===== src/rtl/stac_multi_tdr.sv =====
// Serial test access controller: 16-state TAP, IR_W-bit IR, N_TDR selectable TDRs plus bypass.
// WSO is combinational from the shift stage; updates land one TCLK after UpdDR/UpdIR; no backpressure.
module stac_multi_tdr #(
  parameter int                IR_W    = 8,
  parameter int                TDR_W   = 33,
  parameter int                N_TDR   = 4,
  parameter logic [N_TDR-1:0]  RO_MASK = N_TDR'(4'b1000)
) (
  input  logic                     TCLK,
  input  logic                     TRESETN,
  input  logic                     TMS,
  input  logic                     WSI,
  output logic                     WSO,
  input  logic [N_TDR*TDR_W-1:0]   tdr_pi,
  output logic [N_TDR*TDR_W-1:0]   tdr_po,
  output logic [N_TDR-1:0]         upd_stb,
  output logic [IR_W-1:0]          ir_out,
  output logic [3:0]               tap_state
);

  localparam logic [3:0] S_TLR   = 4'hF;
  localparam logic [3:0] S_RTI   = 4'hC;
  localparam logic [3:0] S_SELDR = 4'h7;
  localparam logic [3:0] S_CAPDR = 4'h6;
  localparam logic [3:0] S_SHDR  = 4'h2;
  localparam logic [3:0] S_EX1DR = 4'h1;
  localparam logic [3:0] S_PAUDR = 4'h3;
  localparam logic [3:0] S_EX2DR = 4'h0;
  localparam logic [3:0] S_UPDDR = 4'h5;
  localparam logic [3:0] S_SELIR = 4'h4;
  localparam logic [3:0] S_CAPIR = 4'hE;
  localparam logic [3:0] S_SHIR  = 4'hA;
  localparam logic [3:0] S_EX1IR = 4'h9;
  localparam logic [3:0] S_PAUIR = 4'hB;
  localparam logic [3:0] S_EX2IR = 4'h8;
  localparam logic [3:0] S_UPDIR = 4'hD;

  logic [3:0]       r_state;
  logic [3:0]       w_next;
  logic [IR_W-1:0]  r_ir_sr;
  logic [IR_W-1:0]  r_ir;
  logic             r_byp;
  logic [N_TDR-1:0] w_sel;
  logic [N_TDR-1:0] w_so;
  logic             w_byp_sel;

  always_comb begin
    w_next = r_state;
    case (r_state)
      S_TLR:   w_next = TMS ? S_TLR   : S_RTI;
      S_RTI:   w_next = TMS ? S_SELDR : S_RTI;
      S_SELDR: w_next = TMS ? S_SELIR : S_CAPDR;
      S_CAPDR: w_next = TMS ? S_EX1DR : S_SHDR;
      S_SHDR:  w_next = TMS ? S_EX1DR : S_SHDR;
      S_EX1DR: w_next = TMS ? S_UPDDR : S_PAUDR;
      S_PAUDR: w_next = TMS ? S_EX2DR : S_PAUDR;
      S_EX2DR: w_next = TMS ? S_UPDDR : S_SHDR;
      S_UPDDR: w_next = TMS ? S_SELDR : S_RTI;
      S_SELIR: w_next = TMS ? S_TLR   : S_CAPIR;
      S_CAPIR: w_next = TMS ? S_EX1IR : S_SHIR;
      S_SHIR:  w_next = TMS ? S_EX1IR : S_SHIR;
      S_EX1IR: w_next = TMS ? S_UPDIR : S_PAUIR;
      S_PAUIR: w_next = TMS ? S_EX2IR : S_PAUIR;
      S_EX2IR: w_next = TMS ? S_UPDIR : S_SHIR;
      S_UPDIR: w_next = TMS ? S_SELDR : S_RTI;
      default: w_next = S_TLR;
    endcase
  end

  always_ff @(posedge TCLK or negedge TRESETN) begin
    if (!TRESETN) r_state <= S_TLR;
    else          r_state <= w_next;
  end

  always_ff @(posedge TCLK or negedge TRESETN) begin
    if (!TRESETN) begin
      r_ir_sr <= '0;
      r_ir    <= '1;
    end else begin
      case (r_state)
        S_CAPIR: r_ir_sr <= IR_W'(1);
        S_SHIR:  r_ir_sr <= {WSI, r_ir_sr[IR_W-1:1]};
        S_UPDIR: r_ir    <= r_ir_sr;
        S_TLR:   r_ir    <= '1;
        default: ;
      endcase
    end
  end

  always_ff @(posedge TCLK or negedge TRESETN) begin
    if (!TRESETN)                r_byp <= 1'b0;
    else if (r_state == S_CAPDR) r_byp <= 1'b0;
    else if (r_state == S_SHDR)  r_byp <= WSI;
  end

  // Codes 1..N_TDR pick a channel; every other code (0, all-ones, out of range) is bypass.
  assign w_byp_sel = ~|w_sel;

  for (genvar k = 0; k < N_TDR; k++) begin : g_tdr
    logic [TDR_W-1:0] r_sr;
    logic [TDR_W-1:0] r_po;
    logic             r_stb;
    logic [TDR_W-1:0] w_cap;

    assign w_sel[k] = (r_ir == IR_W'(k + 1));
    // Read/write channels read back their own update register; read-only ones sample tdr_pi.
    assign w_cap    = RO_MASK[k] ? tdr_pi[k*TDR_W +: TDR_W] : r_po;

    always_ff @(posedge TCLK or negedge TRESETN) begin
      if (!TRESETN) begin
        r_sr  <= '0;
        r_po  <= '0;
        r_stb <= 1'b0;
      end else begin
        r_stb <= 1'b0;
        if (w_sel[k]) begin
          case (r_state)
            S_CAPDR: r_sr <= w_cap;
            S_SHDR:  r_sr <= {WSI, r_sr[TDR_W-1:1]};
            S_UPDDR: begin
              if (!RO_MASK[k]) begin
                r_po  <= r_sr;
                r_stb <= 1'b1;
              end
            end
            default: ;
          endcase
        end
      end
    end

    assign w_so[k]                    = r_sr[0];
    assign tdr_po[k*TDR_W +: TDR_W]   = r_po;
    assign upd_stb[k]                 = r_stb;
  end

  always_comb begin
    WSO = 1'b0;
    case (r_state)
      S_SHIR:  WSO = r_ir_sr[0];
      S_SHDR:  WSO = w_byp_sel ? r_byp : |(w_sel & w_so);
      default: ;
    endcase
  end

  assign ir_out    = r_ir;
  assign tap_state = r_state;

endmodule

===== config.mk =====
export PLATFORM = asap7
export DESIGN_NAME = stac_multi_tdr
export DESIGN_NICKNAME = d
export VERILOG_FILES = /design/src/rtl/stac_multi_tdr.sv
export SDC_FILE = /design/constraint.sdc
export NUM_CORES = 1
export LEC_CHECK = 0
export ABC_AREA = 1
export BUFFER_PORTS_ARGS = -buffer_cell BUFx2_ASAP7_75t_R
export CORE_AREA = 1.2 1.2 23.9 17.4
export CORNER = WC
export DETAILED_ROUTE_END_ITERATION = 10
export DIE_AREA = 0 0 25.1 18.6
export MAX_ROUTING_LAYER = M5
export PLACE_DENSITY = 0.9
export RECOVER_POWER = 100
export SLEW_MARGIN = 20
export SYNTH_ARGS = -nofsm -noshare
export SYNTH_HDL_FRONTEND = slang
export SYNTH_SLANG_ARGS = --single-unit

===== constraint.sdc =====
# times in ps, capacitances in fF
create_clock -name TCLK -period 1070 [get_ports TCLK]
set_clock_uncertainty 20 [all_clocks]
set_input_delay 107 -clock TCLK [delete_from_list [all_inputs] [get_ports TCLK]]
set_output_delay 107 -clock TCLK [all_outputs]
set_load 1 [all_outputs]

==> Yosys cells after proc, flatten, opt, wreduce, memory -nomap -nowiden <==
Index checks and enable logic that the tools add are counted.
{ "op_classes": {"n_reduce_logical": 16, "eq_ne": 19, "bitwise": 1, "mux": 27} }
{ "ops": {"columns": ["cell", "n"], "rows": [
  ["case mux 33 bit (2 select lines)", 4],
  ["case mux 4 bit (12 select lines)", 1],
  ["== test 4 bit, second input constant", 8],
  ["case mux 8 bit (2 select lines)", 2],
  ["== test 4 x 3 -> 1 bit, second input constant", 4],
  ["== test 8 x 2 -> 1 bit, second input constant", 2],
  ["AND reduction 2 bit", 7],
  ["2-to-1 mux 2 bit", 6],
  ["2-to-1 mux 3 bit", 4],
  ["== test 4 x 2 -> 1 bit, second input constant", 2],
  ["== test 8 x 1 -> 1 bit, second input constant", 1],
  ["== test 8 x 3 -> 1 bit, second input constant", 1],
  ["2-to-1 mux 1 bit", 8],
  ["OR reduction 4 bit", 2],
  ["nonzero test 2 bit", 3],
  ["AND 4 bit", 1],
  ["== test 4 x 1 -> 1 bit, second input constant", 1],
  ["zero test 4 bit", 1],
  ["2-to-1 mux 4 bit", 1],
  ["OR reduction 2 bit", 2],
  ["OR reduction 3 bit", 1],
  ["case mux 1 bit (2 select lines)", 1]
]} }
{ "word_totals": {"ff_bits": 255, "output_inout_bits": 149, "input_bits": 136} }

==> Depth between registers and ports, before layout <==
Gate-level depths: netlist (run 1).
{ "depth": {"depth_word": 5, "mapped_depth": 9, "mapped_depth_nobuf": 8} }

==> Least setup slack after synthesis (run 1) <==
Ideal clock, no wire load.
{ "synth_path": {"kind": "register to output", "startpoint": "reg r_state[1], in the netlist tap_state[1]", "endpoint": "out WSO", "path_buffers": 2, "t_arrival_ps": 360.5, "stages_incl_launch_ff": 9, "slack_ps": 582.5, "path_cell_list": "DFFASRHQNx1 > INVx1 > NAND2x1 > INVx2 > AND2x4 > INVx2 > BUFx3 > BUFx3 > OAI21x1"} }
{ "synth_via": {"elab_chain_len": 2, "word_cells_on_any_way": 3, "classes_between": "eq/ne (2); mux (1)"} }
{ "synth_lines": {"columns": ["item", "line", "source"], "rows": [
  ["from (decl)", "38", "logic [3:0] r_state;"],
  ["from (signal assigned)", "72", "else r_state <= w_next;"],
  ["== test 4 x 2 -> 1 bit or == test 4 bit (tied branches)", "139", "case (r_state)"],
  ["case mux 1 bit (2 select lines) (*)", "139", null],
  ["to (decl)", "13", "output logic WSO,"]
]} }
Every way passes the cells marked *; elsewhere a longest branch is shown, timed or not.

==> Worst setup path in the final report (run 1) <==
{ "layout_path": {"startpoint": "reg r_state[2], in the netlist tap_state[2]", "endpoint": "reg g_tdr[1].r_po[5]"} }
{ "layout_via": {"elab_chain_len": 2} }
{ "layout_lines": {"columns": ["item", "line", "source"], "rows": [
  ["== test 4 x 3 -> 1 bit", "117", "case (r_state)"],
  ["AND reduction 2 bit (no source line)", null, null],
  ["to (signal assigned)", "122", "r_po <= r_sr;"],
  ["to (decl)", "101", "logic [TDR_W-1:0] r_po;"]
]} }
No other way between the ends.
A chain may end at the register's enable or synchronous reset.

==> metrics.txt, run 1 <==
outcome complete, but fails checks; violated checks negative hold slack, max-slew violations; die width 25.1 um; synth unique cells 30; cell area after layout 221 um^2; kind of end point of the critical path flop; TritonCTS Buffers 15; Post-CTS Hold Buffers 27; CP max FO 37; fin crit share 89.7%; Core ar. 360 um^2; die height 18.6 um; WL M2 1410 um; Avg Cell Area, Syn 0.140 um^2; ant diodes 0; first-pass GRT wire length 6320 um; worst hold slack -0.241 ps; post-synthesis sequential area ratio 49.3%; Setup crit start kind flop; Mapped Area 196 um^2; Leak 2.41 uW; Worst path top cell family by delay buffers and inverters; CP max stage cell INVx1; post-CTS sizing 0; Worst Path Arrival 1041 ps; clk sinks 255; crit path time final 960 ps; Hold Path Class in -> reg; die footprint 467 um^2; Syn Inst Count 1,405; Rel. slew slack -101%; IO Port Bufs 151; CP required 1151 ps; Crit Path Class reg -> reg; measured slew at the worst slew-check pin 642 ps; Area contributors post-synth DFFASRHQNx1 (49%), OAI21x1 (12%), AO21x1 (10%); Worst-Skew Late Latency 116 ps; DRC viols 0; Cell Count, Final, Fillers Out 1,904; critical path's most frequent cell NOR2x1; CP bufs+invs 2; TritonCTS clock tree done; gr ovfl total 0; global router's overall resource usage 13.0%; Pwr Density 3060 mW/mm^2; initial drt markers 429; synth warn 1; proportion of layout cells with a drive suffix above 1 16.4%; I/O pin count 285; CTS max path bufs 3; vias per cell 7.13; wirelength, routed 3900 um; Area after DPL 214 um^2; Cells after DPL 1,846; wire per inst 2.05 um; via count 13,600; Synth top area share 49.3%; nets 1,915; VDD IR max 1.63 mV; number of H-tree levels 1; M4 WL 446 um; Clock transition at path regs 25 ps; final setup violating endpoints 0; Setup Buffers After CTS 0; post-DP HPWL 2550 um; Fin. Hold Viols 1; row cnt 59; vias in the first global route 12,600; GPL Wtd Cong 0.592; DR WL M3 1890 um; Initial Util 54.4%; max-slew violations 367; #FFs+latches synth 255; setup_tns 0 ps; RSZ-0062 raised after global routing false; max-cap violation count 0; largest net degree at the start of global routing 97; fmax 1040 MHz; area delta synth->final 12.8%; Routed Antenna Nets 0; Crit path largest cell delay 205 ps; Reg2Reg Setup Slack 110 ps; CP Cell Sequence INVx1, NAND2x1, OR3x1, NOR2x1, BUFx2, NOR2x1, AO21x1; clk root buf BUFx8; 1st-pass router iterations 4; Synth area leader DFFASRHQNx1
cell usage in the layout, fill, tap and decap left out:
cell type / n
OA21x2: 46
OA22x2: 1
NAND2x2: 5
AND2x2: 8
AO22x1: 7
AO21x1: 235
INVx6: 1
INVx3: 4
AOI22x1: 1
NOR2x2: 1
BUFx12f: 1
TIEHIx1: 255
NOR2x1: 77
AND3x1: 98
OR3x1: 4
AOI21x1: 3
NAND2x1: 118
INVx4: 1
NOR3x1: 1
BUFx10: 1
BUFx12: 1
DFFASRHQNx1: 255
NAND3x1: 4
OAI21x1: 202
INVx2: 1
BUFx16f: 12
BUFx3: 3
BUFx5: 2
OAI22x1: 1
BUFx2: 200
BUFx8: 4
TIELOx1: 34
AND2x4: 1
INVx1: 198
per-stage QoR:
stage	power (uW)	utilization, %	setup WS [ps]
final	676	61.4	110
after global routing	702	61.4	71.2
after CTS	678	61.4	161
after detailed placement	526	59.4	288
after global placement	517	59.3	294
after floorplan	481	-	583
cell usage after synthesis, drive strengths merged:
cell,n
DFFASRHQN,255
OAI21,202
OR3,4
AO21,235
NAND3,4
AOI21,3
BUF,134
OA21,46
AND2,9
OAI22,1
TIELO,1
TIEHI,1
NAND2,123
OA22,1
INV,201
AO22,7
AND3,98
NOR2,78
NOR3,1
AOI22,1
worst paths after layout:
| path | startpoint | endpoint | cells after the start |
|---|---|---|---|
| max | tap_state[2] | g_tdr[1].r_po[5] | 7 |
| min | tdr_pi[108] | g_tdr[3].r_sr[9] | 3 |
| max reg2reg | tap_state[2] | g_tdr[1].r_po[5] | 7 |
| min reg2reg | g_tdr[2].r_sr[30] | g_tdr[2].r_po[30] | 1 |
| max in group asynchronous | TRESETN | ir_out[7] | 3 |
| min in group asynchronous | TRESETN | g_tdr[2].r_sr[18] | 2 |
power breakdown:
group | total, uW | internal (uW) | switching, uW | leakage [uW]
clock network | 151 | 76.6 | 74.7 | 0.110
logic | 267 | 105 | 160 | 1.79
registers | 258 | 224 | 34.0 | 0.513
total | 676 | 405 | 269 | 2.41
cell type report:
| cell class | instances | area [um^2] |
|---|---|---|
| clock inverters | 4 | 0.335 |
| flip-flops and latches | 255 | 96.7 |
| well taps | 118 | 3.44 |
| repair buffers | 204 | 15.4 |
| inverters | 201 | 8.88 |
| multi-input cells | 813 | 79.0 |
| tie cells | 289 | 12.6 |
| fillers | 1820 | 139 |
| clock buffers | 20 | 4.97 |
sequential cells by signal, indices dropped and copies added (netlist names):
name and count:
g_tdr.r_sr 132, g_tdr.r_po 99, ir_out 8, r_ir_sr 8, tap_state 4, g_tdr.r_stb 3, r_byp 1
layer usage:
| layer | vias up | share of wire, % | GRT usage (%) |
|---|---|---|---|
| M3 | 975 | 49 | 20.3 |
| M4 | 146 | 11 | 2.55 |
| M1 | 4955 | - | - |
| M2 | 7509 | 36 | 24.2 |
| M5 | 0 | 3.7 | 1.97 |
| M6 | 0 | 0 | - |
| M7 | - | 0 | - |
worst register-to-register path: stages (launching register included):
cell,delay [ps]
DFFASRHQNx1,107
INVx1,206
NAND2x1,56
OR3x1,69
NOR2x1,188
BUFx2,198
NOR2x1,60
AO21x1,40
cell families (layout without fill, tap and decap cells):
logic type             after synthesis  count (layout)  synth area share (%)
other                                2             289                0.0446
and+or+nand+nor                    317             317                  14.6
DFF                                255             255                  49.3
buffers and inverters              335             429                  10.4
AOI/OAI and AO/OA                  496             496                  25.7
Note: power is estimated with default switching activity, not from simulation.
==> inputs of run 2 (changes only) <==
--- a/config.mk
+++ b/config.mk
@@ -7,12 +7,14 @@
 export LEC_CHECK = 0
 export ABC_AREA = 1
 export BUFFER_PORTS_ARGS = -buffer_cell BUFx2_ASAP7_75t_R
-export CORE_AREA = 1.2 1.2 23.9 17.4
+export CELL_PAD_IN_SITES_DETAIL_PLACEMENT = 1
+export CELL_PAD_IN_SITES_GLOBAL_PLACEMENT = 1
+export CORE_AREA = 1.2 1.2 25.3 18.3
 export CORNER = WC
 export DETAILED_ROUTE_END_ITERATION = 10
-export DIE_AREA = 0 0 25.1 18.6
+export DIE_AREA = 0 0 26.5 19.5
 export MAX_ROUTING_LAYER = M5
-export PLACE_DENSITY = 0.9
+export PLACE_DENSITY = 0.95
 export RECOVER_POWER = 100
 export SLEW_MARGIN = 20
 export SYNTH_ARGS = -nofsm -noshare
==> metrics.txt, run 2 (synthesis results as in run 1) <==
Core ar. 402 um^2; initial drt markers 308; CP required 1135 ps; Design Power 694 uW; area delta synth->final 13.3%; GPL Wtd Cong 0.599; final setup violating endpoints 0; CP max stage cell INVx1; Crit Path Class reg -> reg; Worst-Skew Late Latency 124 ps; nets 1,919; Crit path largest cell delay 333 ps; clk root buf BUFx8; largest registers g_tdr.r_sr: 132 flops, g_tdr.r_po: 99 flops; post-DP HPWL 2840 um; max-cap violation count 0; proportion of layout cells with a drive suffix above 1 16.6%; vias in the first global route 13,300; number of H-tree levels 1; ant diodes 0; critical hold path startpoint TMS; die width 26.5 um; Clock transition at path regs 23 ps; Top reg by flops g_tdr.r_sr; worst hold stages 3; I/O pin count 285; largest net degree at the start of global routing 79; Worst Path Arrival 1017 ps; VDD IR max 1.38 mV; violated checks max-slew violations; outcome complete, but fails checks; max-slew violations 252; CTS max path bufs 3; die footprint 517 um^2; clk sinks 255; critical path's most frequent cell NAND2x1; clock share of power 23.8%; first-pass GRT wire length 7100 um; CP max FO 66; Setup crit start kind flop; TritonCTS clock tree done; max reg flops 132; RSZ-0062 raised after global routing false; fin crit share 89.0%; wire per inst 2.32 um; Fin. Hold Viols 0; Worst Hold Endpoint tap_state[0]; Pwr Density 3120 mW/mm^2; Switch Pwr 279 uW; Initial Util 48.8%; Sw Share 40.2%; die height 19.5 um; Rel. slew slack -104%; 1st-pass router iterations 4; kind of end point of the critical path flop; worst flop-to-flop path endpoint g_tdr[3].r_sr[30]; crit path time final 952 ps; CP Cell Sequence NAND2x1, NOR2x2, INVx1, OR3x1, BUFx5, NAND2x1, OAI21x1; global router's overall resource usage 13.4%; IO Port Bufs 151; fmax 1050 MHz; Cells after DPL 1,852; combinational share of power 38.8%; wirelength, routed 4450 um; Leak 2.43 uW; Hold Path Class in -> reg; setup_tns 0 ps; measured slew at the worst slew-check pin 653 ps; Routed Antenna Nets 0; DRC viols 0; P_int 413 uW; vias per cell 7.22; sequential power share 37.3%; Reg2Reg Setup Slack 118 ps; row cnt 62; R2R cell count 7; r2r startpoint tap_state[3]; Cell Count, Final, Fillers Out 1,916; via count 13,800; gr ovfl total 0; most frequent cells in the layout DFFASRHQNx1 (255), TIEHIx1 (255), AO21x1 (235); TritonCTS Buffers 16
run 2: cell count changes in the layout (fill, tap and decap cells not counted), sizes merged:
cell	delta
BUF	+6
run 2: power by group through the flow:
stage,clock [uW],sequential (uW),combinational (uW)
after floorplan,0,255,225
after global placement,0,261,258
after detailed placement,0,262,264
after CTS,167,259,266
after global routing,174,262,286
final,165,259,270
run 2: worst max-delay path by stage:
stage | start | endpoint | slack (ps)
final | tap_state[3] | g_tdr[3].r_sr[30] | 118
after global routing | tap_state[3] | g_tdr[3].r_sr[30] | 92
after CTS | tap_state[1] | WSO | 148
after detailed placement | tap_state[1] | g_tdr[1].r_sr[12] | 277
after global placement | tap_state[1] | g_tdr[1].r_sr[4] | 295
after floorplan | tap_state[1] | WSO | 583
run 2: metrics by stage:
stage / hold WS (ps) / setup WS [ps] / instance area (um^2) / utilization [%]
2_1_floorplan: 44.2 / 583 / 209 / -
3_3_place_gp: 63.4 / 295 / 214 / 53.1
3_5_place_dp: 66.9 / 277 / 214 / 53.2
4_1_cts: 11.5 / 148 / 223 / 55.3
5_1_grt: 12.3 / 91.6 / 222 / 55.3
6_report: 16.4 / 118 / 222 / 55.3
run 2: worst max-delay path, delay by kind of cell (launching register included):
family,cells,cell delay [ps]
compound gates,1,25
buf+inv,2,422
flops,1,115
simple gates,4,277
run 2: final cells by class:
| type | instances | area, um^2 |
|---|---|---|
| clock buffer | 23 | 5.55 |
| clock inverter | 4 | 0.452 |
| fill | 2818 | 180 |
| inverter | 201 | 8.88 |
| multi-input combinational | 813 | 79.0 |
| sequential | 255 | 96.7 |
| tap | 124 | 3.62 |
| tie | 289 | 12.6 |
| timing repair buffer | 207 | 15.6 |
run 2: layer usage:
| layer | up-vias | track usage (%) | wire length (um) |
|---|---|---|---|
| M1 | 4965 | - | - |
| M2 | 7871 | 24.2 | 1640 |
| M3 | 832 | 21.8 | 2290 |
| M4 | 171 | 2.13 | 353 |
| M5 | 0 | 2.21 | 172 |
| M6 | 0 | - | 0 |
| M7 | - | - | 0 |
run 2: repair_timing:
item / 4_1_cts / 5_1_grt
hold buffers: 34 / 0
gates resized for setup: 0 / 0
endpoints found under the hold margin: 103 / 0
setup buffers: 0 / 0
==> inputs of run 3 (changes only) <==
==> constraint.sdc (replaced) <==
# times in ps, capacitances in fF
create_clock -name TCLK -period 1130 [get_ports TCLK]
set_clock_uncertainty 20 [all_clocks]
set_input_delay 113 -clock TCLK [delete_from_list [all_inputs] [get_ports TCLK]]
set_output_delay 113 -clock TCLK [all_outputs]
set_load 1 [all_outputs]
==> metrics.txt, run 3 (synthesis results as in run 1) <==
outcome complete, but fails checks; violated checks max-slew violations; Clock transition at path regs 25 ps; die width 26.5 um; Leak 2.41 uW; DRC viols 0; DR WL M3 2150 um; Core ar. 402 um^2; Hold Path Class in -> reg; die footprint 517 um^2; GPL Wtd Cong 0.592; row cnt 62; first-pass GRT wire length 6780 um; clk sinks 255; IO Port Bufs 151; fmax 1060 MHz; wirelength, routed 4260 um; area delta synth->final 12.3%; fin crit share 83.5%; Pwr Density 2980 mW/mm^2; pre-CTS setup slack 302 ps; max reg flops 132; final setup violating endpoints 0; 1st-pass router iterations 4; setup_tns 0 ps; TritonCTS clock tree done; Post-CTS Hold Buffers 0; Worst-Skew Late Latency 120 ps; setup ws final 186 ps; post-CTS sizing 0; number of H-tree levels 1; gr ovfl total 0; Top reg by flops g_tdr.r_sr; crit path time final 944 ps; die height 19.5 um; Fin. Hold Viols 0; vias per cell 7.19; via count 13,500; Setup crit start kind flop; VDD IR max 1.25 mV; global router's overall resource usage 12.8%; vias in the first global route 13,100; max-cap violation count 0; I/O pin count 285; nets 1,887; max-slew violations 380; M4 WL 344 um; TritonCTS Buffers 15; RSZ-0062 raised after global routing false; initial drt markers 338; clk root buf BUFx8; CP required 1213 ps; Setup Buffers After CTS 0; WL M2 1610 um; CTS max path bufs 3; most frequent cells in the layout DFFASRHQNx1 (255), TIEHIx1 (255), AO21x1 (235); proportion of layout cells with a drive suffix above 1 15.1%; largest net degree at the start of global routing 83; ant diodes 0; measured slew at the worst slew-check pin 663 ps; post-DP HPWL 2790 um; Routed Antenna Nets 0; Initial Util 48.8%; largest registers g_tdr.r_sr: 132 flops, g_tdr.r_po: 99 flops; Worst Path Arrival 1026 ps; Crit Path Class reg -> reg; CP max FO 44; Rel. slew slack -107%; kind of end point of the critical path flop; wire per inst 2.26 um; # fillers 2,842
## run 3: changes by cell type in the layout (fill, tap and decap cells not counted), sizes merged
| cell | before | now |
|---|---|---|
| BUF | 230 | 199 |
| INV | 205 | 203 |
## run 3: critical path, cell delays in order, from the launching register on
cell         delay, ps
DFFASRHQNx1        106
INVx1              203
NAND2x1             57
OR3x1               70
NOR2x1             150
BUFx2              192
NOR2x1              57
AO21x1              44
## run 3: final cells by class
| cell class | count | area (um^2) | share of cell area, % |
|---|---|---|---|
| Timing Repair Buffer | 176 | 13.7 | 6.20 |
| Sequential cell | 255 | 96.7 | 43.9 |
| Inverter | 201 | 8.88 | 4.03 |
| Multi-Input combinational cell | 813 | 79.0 | 35.8 |
| Clock inverter | 2 | 0.146 | 0.0661 |
| Clock buffer | 23 | 5.79 | 2.63 |
| Tie cell | 289 | 12.6 | 5.73 |
| Tap cell | 124 | 3.62 | 1.64 |
## run 3: worst paths after layout
path | start | end | cells after the start | slack [ps]
max | tap_state[2] | g_tdr[1].r_po[6] | 7 | 186
min | tdr_pi[120] | g_tdr[3].r_sr[21] | 3 | 5
max reg2reg | tap_state[2] | g_tdr[1].r_po[6] | 7 | 186
min reg2reg | r_ir_sr[1] | r_ir_sr[0] | 1 | 59
max in group asynchronous | TRESETN | ir_out[4] | 3 | 507
min in group asynchronous | TRESETN | g_tdr[2].r_po[19] | 2 | 140
## run 3: routing by layer
metal,vias to the layer above,share of wire [%],track usage (%)
M5,0,3.4,1.91
M7,-,0,-
M1,4900,-,-
M4,155,8.1,2.04
M3,762,51,20.8
M6,0,0,-
M2,7713,38,23.1
## run 3: power breakdown
group	switching (uW)	total [uW]	internal [uW]	leakage, uW
registers	32.1	244	212	0.513
logic	154	256	101	1.77
clock network	71.8	156	83.7	0.125
## run 3: through the flow
stage	cells	total power (uW)	util (%)	hold slack [ps]	area [um^2]
3_3_place_gp	1850	491	53.1	63.7	214
3_5_place_dp	1852	497	53.2	64.6	214
5_1_grt	1883	683	54.8	0.357	220
4_1_cts	1877	652	54.7	0.985	220
2_1_floorplan	1692	455	-	50.2	209
6_report	1883	656	54.8	4.77	220
